File: src/rtl/jk_bank_seq.sv
// jk_bank_seq: command sequencer driving the J/K lines of a W-bit JK flip-flop bank.
// Accepts one command per valid/ready handshake and steps the bank through
// LOAD, CLEAR, INC, DEC, SHL, SHR or INVERT, one bank update every two cycles.
// Optional feature: define JK_BANK_SEQ_SATURATE_EN to make INC/DEC saturate
// instead of wrapping.
// Ports:
//   C          clock (shared with the JK bank)
//   R          synchronous active-high reset
//   cmd_valid  command present
//   cmd_ready  high only while idle
//   cmd_op     0 NOP, 1 LOAD, 2 CLEAR, 3 INC, 4 DEC, 5 SHL, 6 SHR, 7 INVERT
//   cmd_data   LOAD value; bit 0 is the shift serial-in
//   cmd_len    step count for INC/DEC/SHL/SHR/INVERT (0 means 1)
//   q          bank Q feedback
//   j, k       registered J/K lines to the bank
//   busy       inverse of cmd_ready
//   done       one-cycle completion pulse
module jk_bank_seq #(
  parameter int unsigned W     = 4,
  parameter int unsigned CNT_W = 8
) (
  input  logic             C,
  input  logic             R,
  input  logic             cmd_valid,
  output logic             cmd_ready,
  input  logic [2:0]       cmd_op,
  input  logic [W-1:0]     cmd_data,
  input  logic [CNT_W-1:0] cmd_len,
  input  logic [W-1:0]     q,
  output logic [W-1:0]     j,
  output logic [W-1:0]     k,
  output logic             busy,
  output logic             done
);

  localparam logic [2:0] OP_NOP    = 3'd0;
  localparam logic [2:0] OP_LOAD   = 3'd1;
  localparam logic [2:0] OP_CLEAR  = 3'd2;
  localparam logic [2:0] OP_INC    = 3'd3;
  localparam logic [2:0] OP_DEC    = 3'd4;
  localparam logic [2:0] OP_SHL    = 3'd5;
  localparam logic [2:0] OP_SHR    = 3'd6;
  localparam logic [2:0] OP_INVERT = 3'd7;

  typedef enum logic [1:0] {
    IDLE   = 2'd0,
    DRIVE  = 2'd1,
    SETTLE = 2'd2
  } state_e;

  state_e           state_q;
  logic [2:0]       op_q;
  logic [W-1:0]     d_q;
  logic [CNT_W-1:0] rem_q;
  logic [W-1:0]     j_q, k_q;
  logic             done_q;

  logic [2:0]       op_sel;
  logic [W-1:0]     d_sel;
  logic [W-1:0]     t_inc, t_dec, shl_n, shr_n;
  logic [W-1:0]     pat_j_d, pat_k_d;
  logic [CNT_W-1:0] len_d;

  // Step pattern from live q; the command inputs are used on the accept edge,
  // the latched command on later steps.
  always_comb begin
    op_sel   = (state_q == IDLE) ? cmd_op : op_q;
    d_sel    = (state_q == IDLE) ? cmd_data : d_q;
    t_inc    = '0;
    t_dec    = '0;
    t_inc[0] = 1'b1;
    t_dec[0] = 1'b1;
    for (int i = 1; i < int'(W); i++) begin
      t_inc[i] = t_inc[i-1] & q[i-1];
      t_dec[i] = t_dec[i-1] & ~q[i-1];
    end
`ifdef JK_BANK_SEQ_SATURATE_EN
    // Hold the bank at the rail; the step still consumes its two cycles.
    if (&q)  t_inc = '0;
    if (~|q) t_dec = '0;
`endif
    shl_n   = {q[W-2:0], d_sel[0]};
    shr_n   = {d_sel[0], q[W-1:1]};
    pat_j_d = '0;
    pat_k_d = '0;
    case (op_sel)
      OP_LOAD:   begin pat_j_d = d_sel;  pat_k_d = ~d_sel;  end
      OP_CLEAR:  begin pat_j_d = '0;     pat_k_d = '1;      end
      OP_INC:    begin pat_j_d = t_inc;  pat_k_d = t_inc;   end
      OP_DEC:    begin pat_j_d = t_dec;  pat_k_d = t_dec;   end
      OP_SHL:    begin pat_j_d = shl_n;  pat_k_d = ~shl_n;  end
      OP_SHR:    begin pat_j_d = shr_n;  pat_k_d = ~shr_n;  end
      OP_INVERT: begin pat_j_d = '1;     pat_k_d = '1;      end
      default:   begin pat_j_d = '0;     pat_k_d = '0;      end
    endcase
  end

  // Effective step count latched at accept.
  always_comb begin
    if (cmd_op == OP_LOAD || cmd_op == OP_CLEAR) len_d = CNT_W'(1);
    else if (cmd_len == '0)                      len_d = CNT_W'(1);
    else                                         len_d = cmd_len;
  end

  // Sequencer: J/K are driven for one edge, then zero for one settle cycle.
  always_ff @(posedge C) begin
    if (R) begin
      state_q <= IDLE;
      op_q    <= OP_NOP;
      d_q     <= '0;
      rem_q   <= '0;
      j_q     <= '0;
      k_q     <= '0;
      done_q  <= 1'b0;
    end else begin
      j_q    <= '0;
      k_q    <= '0;
      done_q <= 1'b0;
      case (state_q)
        IDLE: begin
          if (cmd_valid) begin
            if (cmd_op == OP_NOP) begin
              done_q <= 1'b1;
            end else begin
              op_q    <= cmd_op;
              d_q     <= cmd_data;
              rem_q   <= len_d;
              j_q     <= pat_j_d;
              k_q     <= pat_k_d;
              state_q <= DRIVE;
            end
          end
        end
        DRIVE: begin
          rem_q   <= rem_q - CNT_W'(1);
          state_q <= SETTLE;
        end
        SETTLE: begin
          if (rem_q != '0) begin
            j_q     <= pat_j_d;
            k_q     <= pat_k_d;
            state_q <= DRIVE;
          end else begin
            done_q  <= 1'b1;
            state_q <= IDLE;
          end
        end
        default: state_q <= IDLE;
      endcase
    end
  end

  assign cmd_ready = (state_q == IDLE);
  assign busy      = ~cmd_ready;
  assign j         = j_q;
  assign k         = k_q;
  assign done      = done_q;

endmodule

File: config.mk
export PLATFORM = ihp-sg13g2
export DESIGN_NAME = jk_bank_seq
export DESIGN_NICKNAME = d
export VERILOG_FILES = /design/src/rtl/jk_bank_seq.sv
export SDC_FILE = /design/constraint.sdc
export NUM_CORES = 1
export LEC_CHECK = 0
export ABC_AREA = 1
export BUFFER_PORTS_ARGS = -buffer_cell sg13g2_buf_2
export CORE_UTILIZATION = 40
export CTS_BUF_LIST = sg13g2_buf_8 sg13g2_buf_16
export DETAILED_ROUTE_END_ITERATION = 12
export GPL_TIMING_DRIVEN = 0
export PLACE_DENSITY_LB_ADDON = 0.12
export SYNTH_ARGS = -nofsm -noshare
export SYNTH_HDL_FRONTEND = slang
export SYNTH_SLANG_ARGS = --single-unit
File: constraint.sdc
create_clock -name C -period 3.72 [get_ports C]
set_clock_uncertainty 0.2 [all_clocks]
set_input_delay 0 -clock C [delete_from_list [all_inputs] [get_ports C]]
set_output_delay 0 -clock C [all_outputs]
set_load 0.01 [all_outputs]
Word-level counts from Yosys, hierarchy flattened. Cells that the tools add are included.

Register bits: 26. Output and inout port bits: 11. Word-level logic and storage cells: 68. Input port bits: 22.

Equality and inequality tests: 13. Muxes and demuxes: 25. $add $sub $neg: 1. Reductions and logical operators: 10. Bitwise logic cells: 12.

Operator list (number): one-hot mux 4 bit (6 select lines) (2); two-way mux 8 bit (4); two-way mux 4 bit (7); one-hot mux 4 bit (2 select lines) (2); one-hot mux 8 bit (2 select lines) (1); == test 3 bit, second input constant (4); inverter 4 bit (3); == test 3 x 2 -> 1 bit, second input constant (3); logical NOT 8 bit (1); nonzero test 8 bit (1); subtractor 8 x 1 -> 8 bit, second input constant (1); == test 3 x 1 -> 1 bit, second input constant (2); one-hot mux 2 bit (3 select lines) (1); AND reduction 3 bit (2); inverter 1 bit (5); AND 1 bit (4); two-way mux 1 bit (4); two-way mux 2 bit (2); inequality test 2 bit, second input constant (2); logical NOT 3 bit (1); two-way mux 3 bit (1); == test 2 x 1 -> 1 bit, second input constant (1); == test 2 bit, second input constant (1); logical NOT 2 bit (1); other kinds (5) (5).

Longest topological paths before layout. Gate-level depths: netlist of run 1.

Word-level depth: 8. Gate-level depth with buffers: 11. Mapped depth without buffers: 11.

Worst setup path before layout of run 1. OpenSTA, ideal clock, no wires.

Kind: register -> register. From: register state_q[1]. To: register j_q[3] (netlist: j[3]). Slack: 2438 ps. Setup time: 126 ps. Stages on the path, launching flop included: 10. Arrival: 956 ps. Path buffers: 0. Clock period less this slack: 1282 ps. Data required time: 3394 ps. Cells stage by stage: dfrbpq_1 nor2_2 inv_2 nand2_2 nand2_2 nor2_2 nand4_1 nand2_1 nand2_2 a21oi_1.

Cells in the longest elaborated chain, start to end: 7. Elaborated cells on any way between the ends: 15. Those cells by class: 7 x eq/ne; 7 x mux; 1 x reduce/logical.

Ends and longest elaborated chain: start, declared (RTL line 51) `state_e state_q;`; start signal, assigned (RTL line 108) `state_q <= IDLE;`; start signal, assigned (RTL line 130) `state_q <= DRIVE;`; start signal, assigned (RTL line 136) `state_q <= SETTLE;`; logical NOT 2 bit (RTL line 67, 68, 119); two-way mux 3 bit (RTL line 67) `op_sel = (state_q == IDLE) ? cmd_op : op_q;`; == test 3 bit, or another cell as far along (RTL line 86) `case (op_sel)`; one-hot mux 4 bit (6 select lines) (RTL line 86); two-way mux 4 bit (RTL line 122) `if (cmd_op == OP_NOP) begin`; two-way mux 4 bit (RTL line 121) `if (cmd_valid) begin`; one-hot mux 4 bit (2 select lines) (*) (RTL line 119) `case (state_q)`; end signal, assigned (RTL line 128) `j_q <= pat_j_d;`; end signal, assigned (RTL line 140) `j_q <= pat_j_d;`; end, declared (RTL line 55) `logic [W-1:0] j_q, k_q;`.

Every way passes the cells marked *; elsewhere a longest branch is shown, timed or not. A chain may end at the register's enable or synchronous reset.

Worst setup path in the final report of run 1.
From: input port cmd_op[0]. To: register rem_q[6].

Cells in the longest elaborated chain, start to end: 6. Elaborated cells on any way between the ends: 10. Those cells by class: 3 x eq/ne; 4 x mux; 3 x reduce/logical.

Ends and longest elaborated chain: start, declared (RTL line 26) `input logic [2:0] cmd_op,`; == test 3 x 1 -> 1 bit or == test 3 x 2 -> 1 bit (tied branches) (RTL line 100) `if (cmd_op == OP_LOAD || cmd_op == OP_CLEAR) len_d = CNT_W'(1);`; logical OR 1 bit (RTL line 100); two-way mux 8 bit (RTL line 100); two-way mux 8 bit (RTL line 122); two-way mux 8 bit (RTL line 121); one-hot mux 8 bit (2 select lines) (RTL line 119); end signal, assigned (RTL line 127) `rem_q <= len_d;`; end signal, assigned (RTL line 135) `rem_q <= rem_q - CNT_W'(1);`; end, declared (RTL line 54) `logic [CNT_W-1:0] rem_q;`.

Parallel ways exist; a longest one is shown, timed or not. The select of a mux whose other input is x is not followed.

==> results of run 1 <==
-- final cells by class --
type	instances	area, um2	share of cell area, %
inverter	34	187	4.60
tie	26	189	4.65
buffer	4	45.4	1.12
timing repair buffer	61	709	17.5
clock inverter	2	10.9	0.268
multi-input combinational	179	1530	37.6
sequential	26	1270	31.4
clock buffer	5	118	2.90
-- worst paths after layout --
check | from | cells past startpoint | to
max | cmd_op[0] | 11 | rem_q[6]
min | d_q[3] | 2 | d_q[3]
max reg2reg | state_q[0] | 9 | rem_q[6]
min reg2reg | d_q[3] | 2 | d_q[3]
-- state kept, by name (all words and copies together) (netlist names) --
name,flops
d_q,4
done,1
j,4
k,4
op_q,3
rem_q,8
state_q,2
-- report_power, final --
part,internal (uW),switching (uW)
Sequential,409,7.39
Combinational,64.0,85.8
Clock,101,69.2
-- metrics by stage --
| stage | cells | total power [uW] |
|---|---|---|
| floorplan | 269 | 511 |
| global placement | 301 | 549 |
| detailed placement | 307 | 553 |
| CTS | 337 | 743 |
| global route | 337 | 774 |
| finish | 337 | 737 |
-- metal layers --
layer	vias up	routed length (um)	GRT usage [%]	part of all wire, %
Metal4	0	80	0	1.3
Metal3	18	2880	10.5	48
Metal2	761	3050	13.3	51
Metal1	965	-	-	-
Metal5	-	0	0	0
-- logic make-up (layout without fill, tap and decap cells) --
logic type	count (synthesis)	after routing	share of synthesized area [%]
buffers and inverters	38	106	7.64
XOR/XNOR	1	1	0.477
AND/OR/NAND/NOR	125	125	33.7
flip-flops	26	26	41.9
AO/OA/AOI/OAI	53	53	16.0
other	1	26	0.239
-- worst min-delay path, delay by kind of cell, from the launching register on --
| kind | cells | cell delay [ps] |
|---|---|---|
| AOI/OAI and AO/OA | 1 | 50 |
| buffers and inverters | 1 | 40 |
| DFF | 1 | 170 |
-- cell usage in the layout, fill, tap and decap left out, drive strengths merged --
cell type,Yosys,final
inv,34,36
a21oi,30,30
nor2b,9,9
nand3,13,13
nor4,1,1
nand4,3,3
tiehi,1,26
buf,4,47
dlygate4sd3,0,23
nor2,37,37
xnor2,1,1
a22oi,1,1
dfrbpq,26,26
nand2b,4,4
o21ai,22,22
nand2,51,51
nor3,7,7
-- what timing repair did --
action,4_1_cts,5_1_grt
setup endpoints to repair,0,0
setup buffers,0,0
hold buffers,23,0
endpoints found under the hold margin,24,0
==> Flow_metrics.wiki, run 1 <==
{| class="wikitable"
! Metric !! Value
|-
| Outcome || completed
|-
| Slowest stage cell, crit path || sg13g2_dlygate4sd3_1
|-
| Maximum cell stage delay along the critical path || about 380 ps
|-
| Setup Slack @ Placement || around 2200 ps
|-
| Top-level port count || 33
|-
| Maximum number of pins on one net before global-route repair || 9
|-
| FF+latch count, synth || 26
|-
| Die outline height || ~120 um
|-
| Inserted Clock Buffers || 5
|-
| GRT Overall Usage || between 5 and 6%
|-
| Fraction of layout instances using a drive strength above 1 || between 10% and 20%
|-
| Data arrival time at the worst-slack endpoint || 1660 ps
|-
| Peak ir drop on the vdd network || approximately 1.4 mV
|-
| Clock sink count || 26
|-
| Min Tclk post-route || between 1500 and 2000 ps
|-
| Type of the worst setup path || input port to flip-flop
|-
| Worst-case setup margin in the final layout || around 1900 ps
|-
| Floorplan core area || approximately 0.0072 mm2
|-
| DRC Markers || 0
|-
| Initial standard-cell utilization of the core || between 40% and 50%
|-
| CTS tree || done
|-
| Clk root buf || sg13g2_buf_8
|-
| Portion of the post-synthesis area used by sequential elements || 41.9%
|-
| Max-Cap Viols || 0
|-
| Distinct cell type count after synthesis || 22
|-
| Resized Gates After CTS || 0
|-
| Number of antenna violations at the first check in global routing || 0
|-
| ANT cells || 0
|-
| Routability congestion estimate || around 0.47
|-
| Fraction of synthesized cell area taken by the top area cell type || about two fifths
|-
| Vias per cell || around 5.2
|-
| Number of buffers inserted by port buffering || 32
|-
| Number of core rows || 22
|-
| Netlist Area Pre-Place || slightly above 0.003 mm2
|-
| Final setup vio count || 0
|-
| Antenna Nets Post-Route || 0
|-
| Achievable frequency || ~550 MHz
|-
| Placed Instance Area || ~0.0036 mm2
|-
| Max FO, Critical Path || 8
|-
| Buffer levels on the longest clock path || 2
|-
| Power density of the placed cells || approximately 180 mW/mm2
|-
| Worst Setup Start Kind || input port
|-
| Yosys warnings || 1
|-
| Final core utilization || between 50% and 60%
|-
| Reg-to-reg setup timing slack || between 2000 and 2500 ps
|-
| Clock input transition at the sequential cells of the worst setup and hold paths || about 30 ps
|-
| Pins Over Slew Limit || 0
|-
| Vias || approximately 1.7k
|-
| Unrepaired setup endpoints after global routing || no
|-
| Cells after Synth || 244
|-
| Number of nets in the layout || between 300 and 400
|-
| Count leader, synth || sg13g2_nand2_1
|-
| Worst hold margin || 90.9 ps
|-
| TritonRoute pass-1 iters || 4
|-
| Yosys top cell by area || sg13g2_dfrbpq_1
|-
| Aggregate global routing overflow || 0
|-
| Number of levels the H-tree was split into || 2
|-
| Top cells by instance count after synthesis || sg13g2_nand2_1 (46), sg13g2_inv_1 (33), sg13g2_nor2_1 (32)
|-
| Detailed Route Iter0 Violations || ~80
|-
| Leakage || roughly 0.21 uW
|-
| Number of filler cells placed in the layout || 442
|-
| Count of final hold-check violations || 0
|-
| Tap cell count || 0
|-
| Worst Path Buf+Inv || 5
|-
| Normalized max-slew margin || between 80% and 90%
|-
| Non-Filler Cell Area, Final || a little over 0.004 mm2
|-
| Transition time at the pin with the least slew margin || approximately 340 ps
|-
| Number of max-fanout violations in the final report || 0
|-
| Global-route wire length before repair || about 10 mm
|-
| Area added between synthesis and finish || 33.5%
|-
| Clock latency on the worst-skew pair || ~150 ps
|-
| Crit end category || flip-flop
|-
| Average routed wire per standard cell || between 15 and 20 um
|-
| Top Family by Delay on Critical Path || buffers and inverters
|-
| Most common flop cell mapped by yosys || sg13g2_dfrbpq_1
|-
| Die X-Extent || 122 um
|-
| Sum of routed wire length over all layers || between 6 and 7 mm
|-
| Post-route setup TNS || 0 ps
|-
| Via count of the first global-routing pass || around 1.9k
|-
| Data required time at the worst endpoint || roughly 3600 ps
|-
| Share of the cycle needed by the critical path after routing || between 40% and 50%
|-
| Class of the tightest hold or removal check || flip-flop to flip-flop
|-
| Mean instance size in the synthesized netlist || 12.5 um2
|-
| Die ar. || roughly 0.015 mm2
|-
| Largest cells by area after synthesis || sg13g2_dfrbpq_1 (42%), sg13g2_nand2_1 (11%), sg13g2_a21oi_1 (8.7%), sg13g2_nor2_1 (7.6%), sg13g2_o21ai_1 (6.6%)
|-
| Post-DP HPWL || between 4 and 5 mm
|-
| CP Cell Sequence || dlygate4sd3_1, buf_2, inv_1, nand2_1, o21ai_1, a21oi_2, inv_1, nor2_1, o21ai_1, a21oi_1, dlygate4sd3_1
|}
No activity file was read; power rests on OpenSTA's default activity.
==> inputs of run 2 (changes only) <==
Clock period 3.72 ns to 1.5 ns, I/O delays scaled along.
==> run 2 against run 1 <==
  * Die area did not move
  * Clock-buffer cell count did not move
  * Combinational power rose to 2.8 times the previous value
  * Power rose to 2.6 times the previous value
  * Wire length rose by 6.7%
==> Flow_metrics.wiki, run 2 (same netlist as run 1, synthesis figures left out) <==
{| class="wikitable"
! Metric !! Value
|-
| Achievable frequency || between 600 and 700 MHz
|-
| Cell depth of the worst flop-to-flop path || 8
|-
| Destination of the worst register-to-register timing path || k[3]
|-
| Part of the total power dissipated in combinational logic || between 20 and 25%
|-
| Number of nets in the layout || about 380
|-
| Transition time at the pin with the least slew margin || 278 ps
|-
| Power density of the placed cells || roughly 440 mW/mm2
|-
| Floorplan core area || 0.00722 mm2
|-
| Number of antenna violations at the first check in global routing || 0
|-
| Top reg by flops || rem_q
|-
| Average routed wire per standard cell || around 18 um
|-
| Global-route wire length before repair || ~10 mm
|-
| Clock latency on the worst-skew pair || about 150 ps
|-
| Leakage || 0.204 uW
|-
| Commonest cells after routing, fill and taps aside || sg13g2_nand2_1 (43), sg13g2_inv_1 (35), sg13g2_buf_2 (35)
|-
| Data arrival time at the worst-slack endpoint || between 1000 and 1500 ps
|-
| Inst Count DP || 307
|-
| Switching Fraction || around 23%
|-
| Metal4 Use GR || 0%
|-
| Buffer levels on the longest clock path || 2
|-
| Post-route insts no fill || ~360
|-
| Antenna Nets Post-Route || 0
|-
| Metal3 track demand over resource || a little over a tenth
|-
| Max FO, Critical Path || 8
|-
| Maximum number of pins on one net before global-route repair || 9
|-
| Routability congestion estimate || ~0.47
|-
| Type of the worst setup path || flip-flop to flip-flop
|-
| Crit end category || flip-flop
|-
| Aggregate global routing overflow || 0
|-
| Normalized max-slew margin || roughly nine tenths
|-
| Number of flip-flops in the largest register || 8
|-
| Vias || ~1.8k
|-
| Commonest non-fill, non-tap cell in the layout || sg13g2_nand2_1
|-
| Number of levels the H-tree was split into || 2
|-
| Fraction of layout instances using a drive strength above 1 || about 18%
|-
| Worst Setup Start Kind || flip-flop
|-
| End of the worst hold path || d_q[2]
|-
| Clock sink count || 26
|-
| Internal Power || between 1000 and 1500 uW
|-
| Power dissipated by switching net loads || approximately 420 uW
|-
| Outcome || completed
|-
| Die outline height || between 100 and 150 um
|-
| Clock input transition at the sequential cells of the worst setup and hold paths || around 30 ps
|-
| Class of the tightest hold or removal check || flip-flop to flip-flop
|-
| Register share of total power || 55.0%
|-
| Detailed Route Iter0 Violations || between 60 and 70
|-
| DRC Markers || 0
|-
| Busiest metal layer after global routing || Metal2
|-
| Tap cell count || 0
|-
| Global-route Metal2 utilization || between 10% and 20%
|-
| Final setup vio count || 0
|-
| Hold Startpoint || d_q[2]
|-
| Number of buffers inserted by port buffering || 32
|-
| Sum of routed wire length over all layers || ~6.4 mm
|-
| Reg-to-reg setup timing slack || approximately 20 ps
|-
| Share of the cycle needed by the critical path after routing || 98.7%
|-
| Pins Over Slew Limit || 0
|-
| Data required time at the worst endpoint || between 1000 and 1500 ps
|-
| Depth of the worst hold-timing path || 2
|-
| Post-DP HPWL || 4.63 mm
|-
| Die ar. || between 0.01 and 0.015 mm2
|-
| TritonRoute pass-1 iters || 4
|-
| Min Tclk post-route || between 1000 and 1500 ps
|-
| Clk root buf || sg13g2_buf_8
|-
| Area added between synthesis and finish || 40.9%
|-
| Top-level port count || 33
|-
| Die X-Extent || ~120 um
|-
| Vias per cell || around 5
|-
| Number of core rows || 22
|-
| Via count of the first global-routing pass || 1,900
|-
| Number of max-fanout violations in the final report || 0
|-
| Portion of total power attributed to the clock network || between 20% and 30%
|-
| ANT cells || 0
|-
| Count of final hold-check violations || 0
|-
| Peak ir drop on the vdd network || 4.31 mV
|-
| Final core utilization || around 60%
|-
| Max-Cap Viols || 0
|-
| Unrepaired setup endpoints after global routing || yes
|-
| Worst reg2reg startpoint || state_q[0]
|-
| CTS tree || done
|-
| GRT Overall Usage || 6.07%
|-
| Initial standard-cell utilization of the core || around 42%
|-
| Inserted Clock Buffers || 5
|}
## run 2: worst max-delay path by stage
stage	end	cells past startpoint	slack, ps	startpoint
2_1_floorplan	j[3]	9	220	state_q[1]
3_3_place_gp	j[3]	9	40	state_q[1]
3_5_place_dp	k[2]	10	-50	state_q[1]
4_1_cts	j[3]	9	5	state_q[1]
5_1_grt	k[3]	10	-30	state_q[0]
6_report	k[3]	8	20	state_q[0]
## run 2: metrics by stage
stage	area [um2]	hold WS, ps	setup TNS [ps]	power, uW	setup WS, ps
finish	4280	91.9	0	1880	20.1
CTS	4120	94.4	0	1850	5.41
global route	4280	120	-38.7	1970	-25.6
detailed placement	3560	-13.8	-210	1370	-46.4
global placement	3510	-20.4	0	1360	39.7
floorplan	3220	-147	0	1270	218
## run 2: power groups by stage
| stage | sequential [uW] | clock [uW] | combinational, uW |
|---|---|---|---|
| final | 1030 | 425 | 421 |
| after global routing | 1040 | 465 | 469 |
| after CTS | 1030 | 439 | 379 |
| after detailed placement | 1040 | 0 | 329 |
| after global placement | 1040 | 0 | 321 |
| after floorplan | 1040 | 0 | 226 |
## run 2: layer usage
layer | vias up | wire (um)
Metal3 | 24 | 3010
Metal2 | 777 | 3290
Metal4 | 0 | 115
Metal5 | - | 0
Metal1 | 1008 | -
## run 2: worst max-delay path, stage by stage (launching register included)
cell and delay [ps]:
sg13g2_dfrbpq_2 210, sg13g2_nor2_2 50, sg13g2_buf_8 80, sg13g2_o21ai_1 240, sg13g2_buf_1 150, sg13g2_nand4_1 200, sg13g2_nand2_1 100, sg13g2_nand2_2 70
sg13g2_a21oi_1 70
## run 2: layout make-up
class | count | area, um2
Buffer | 4 | 45.4
Clock buffer | 5 | 118
Clock inverter | 2 | 10.9
Fill cell | 427 | 2940
Inverter | 34 | 187
Multi-Input combinational cell | 179 | 1560
Sequential cell | 26 | 1280
Tie cell | 26 | 189
Timing Repair Buffer | 83 | 900
## run 2: repair_timing
item                       4_1_cts  5_1_grt
resized for setup                2       12
setup buffers                    2       19
hold buffers                    25        0
hold endpoints to repair        24        0
pin swaps                        2       10
setup endpoints to repair       13       16
==> inputs of run 3 (changes only) <==
Settings changed: CORE_MARGIN from default to 35, SKIP_CTS_REPAIR_TIMING from default to 1.
==> run 3 against run 2 <==
  * The run now ends with negative hold slack unresolved
  * Final cell count rose by 0.56%
  * Power rose by 1.7%
  * Clock-buffer cell count did not move
  * Combinational power rose by 7.4%
  * Sequential power barely moved
  * Largest power group unchanged
  * Fmax rose by 0.90%
==> Flow_metrics.wiki, run 3 (same netlist as run 1, synthesis figures left out) <==
{| class="wikitable"
! Metric !! Value
|-
| Average routed wire per standard cell || about 20 um
|-
| Metal4 routed wirelength || about 140 um
|-
| Achievable frequency || between 600 and 700 MHz
|-
| Number of antenna violations at the first check in global routing || 0
|-
| Number of buffers inserted by port buffering || 32
|-
| Clock latency on the worst-skew pair || ~150 ps
|-
| Fraction of layout instances using a drive strength above 1 || 18.3%
|-
| Final setup vio count || 0
|-
| Register share of total power || between 50% and 60%
|-
| Switching Fraction || a little under a quarter
|-
| Antenna Nets Post-Route || 0
|-
| Hold Startpoint || cmd_len[0]
|-
| Setup Slack @ Placement || -180 ps
|-
| Via count of the first global-routing pass || ~1.7k
|-
| Power density of the placed cells || between 400 and 500 mW/mm2
|-
| Pins Over Slew Limit || 0
|-
| Length of routed wiring on Metal2 || between 3 and 4 mm
|-
| Top reg by flops || rem_q
|-
| Aggregate global routing overflow || 0
|-
| Global-route wire length before repair || ~9.8 mm
|-
| CTS tree || done
|-
| TritonRoute pass-1 iters || 4
|-
| DRC Markers || 0
|-
| Top-level port count || 33
|-
| Worst Setup Start Kind || flip-flop
|-
| Area added between synthesis and finish || 42.9%
|-
| Min Tclk post-route || 1470 ps
|-
| Power dissipated by switching net loads || between 400 and 500 uW
|-
| Transition time at the pin with the least slew margin || 307 ps
|-
| Data required time at the worst endpoint || approximately 1300 ps
|-
| Post-route setup TNS || 0 ps
|-
| Worst-case setup margin in the final layout || approximately 33 ps
|-
| Vias per cell || 5.01
|-
| Number of max-fanout violations in the final report || 0
|-
| Type of the worst setup path || flip-flop to flip-flop
|-
| Buffer levels on the longest clock path || 2
|-
| Sum of routed wire length over all layers || 7.09 mm
|-
| Clk root buf || sg13g2_buf_8
|-
| Number of filler cells placed in the layout || between 400 and 500
|-
| Post-DP HPWL || 5.25 mm
|-
| Count of final hold-check violations || 3
|-
| Commonest cells after routing, fill and taps aside || sg13g2_nand2_1 (44), sg13g2_inv_1 (35), sg13g2_buf_2 (34)
|-
| Destination of the worst register-to-register timing path || j[2]
|-
| Class of the tightest hold or removal check || input port to flip-flop
|-
| Die ar. || around 0.025 mm2
|-
| Max FO, Critical Path || 8
|-
| Peak ir drop on the vdd network || 3.54 mV
|-
| Vias || 1,810
|-
| Clock input transition at the sequential cells of the worst setup and hold paths || ~30 ps
|-
| Reg-to-reg setup timing slack || 30 ps
|-
| Part of the total power dissipated in combinational logic || 23.6%
|-
| Worst hold margin || -35.3 ps
|-
| Worst reg2reg startpoint || state_q[1]
|-
| Power, Total || ~1900 uW
|-
| Number of levels the H-tree was split into || 2
|-
| Internal Power || between 1000 and 1500 uW
|-
| Clock sink count || 26
|-
| Worst Path Buf+Inv || 2
|-
| Maximum cell stage delay along the critical path || approximately 270 ps
|-
| Routability congestion estimate || between 0.4 and 0.5
|-
| GRT Overall Usage || 3.54%
|-
| Unrepaired setup endpoints after global routing || yes
|-
| Normalized max-slew margin || 87.8%
|-
| Portion of total power attributed to the clock network || 22.3%
|-
| ANT cells || 0
|-
| Number of core rows || 22
|-
| Die outline height || 157 um
|-
| Data arrival time at the worst-slack endpoint || 1300 ps
|-
| Metal3 layer wire length in the routed design || approximately 3.3 mm
|-
| Inserted Clock Buffers || 5
|-
| Outcome || complete, but fails checks
|-
| Area occupied by registers || ~0.0013 mm2
|-
| Slowest stage cell, crit path || sg13g2_o21ai_1
|-
| Share of the cycle needed by the critical path after routing || 97.8%
|-
| Maximum number of pins on one net before global-route repair || 9
|-
| Leakage || 0.202 uW
|-
| Failing checks || negative hold slack
|-
| Depth of the worst hold-timing path || 5
|-
| Number of nets in the layout || between 300 and 400
|-
| CP Cell Sequence || nor2_2, buf_8, o21ai_1, buf_1, nand3_1, nor2b_1, nor2_1, nand2_1, nor2_2, nor2_1
|-
| Die X-Extent || approximately 160 um
|-
| Top Family by Delay on Critical Path || simple AND/OR/NAND/NOR gates
|-
| Detailed Route Iter0 Violations || about 110
|-
| Tap cell count || 0
|-
| Floorplan core area || roughly 0.0072 mm2
|-
| Cell depth of the worst flop-to-flop path || 10
|-
| Commonest non-fill, non-tap cell in the layout || sg13g2_nand2_1
|-
| Area of the multi-input gates || 0.00156 mm2
|-
| Crit end category || flip-flop
|-
| Max-Cap Viols || 0
|-
| Number of flip-flops in the largest register || 8
|-
| Initial standard-cell utilization of the core || a little over two fifths
|-
| End of the worst hold path || rem_q[0]
|}
[run 3: stage by stage]
stage                     cell area, um2  util, %  cells  hold slack (ps)
after floorplan                     3220        -    269             -147
after global placement              3510     48.6    301            -19.3
after detailed placement            3560     49.2    307            -11.9
after CTS                           3690     51.0    314             -170
after global routing                4350     60.1    361             24.4
final                               4350     60.1    361            -35.3
[run 3: final cells by class]
class | count | share of cell area [%]
timing repair buffer | 85 | 21.6
buffer | 4 | 1.54
inverter | 34 | 4.30
sequential | 26 | 29.4
clock buffer | 5 | 2.71
clock inverter | 2 | 0.251
tie | 26 | 4.34
multi-input combinational | 179 | 35.8
[run 3: worst min-delay path, delay by kind of cell]
kind                   cells  cell delay, ps
AND/OR/NAND/NOR            3             130
AO/OA/AOI/OAI              1              60
buffers and inverters      1              50
[run 3: power groups by stage]
| stage | clock network (uW) | logic, uW | registers (uW) |
|---|---|---|---|
| finish | 427 | 452 | 1030 |
| global route | 465 | 499 | 1040 |
| CTS | 441 | 334 | 1030 |
| detailed placement | 0 | 332 | 1040 |
| global placement | 0 | 323 | 1040 |
| floorplan | 0 | 226 | 1040 |
[run 3: metal layers]
metal	part of all wire, %	track usage, %	vias up
Metal1	-	-	1011
Metal2	51	7.85	773
Metal3	47	6.43	26
Metal4	1.9	0	0
Metal5	0	0	-
[run 3: how the worst max path moves through the flow]
stage               startpoint    to  depth (start not counted)
floorplan           state_q[1]  j[3]                          9
global placement    state_q[1]  j[3]                          9
detailed placement  state_q[1]  j[3]                         11
CTS                 state_q[1]  j[3]                         11
global route        state_q[1]  k[2]                         10
finish              state_q[1]  j[2]                         10
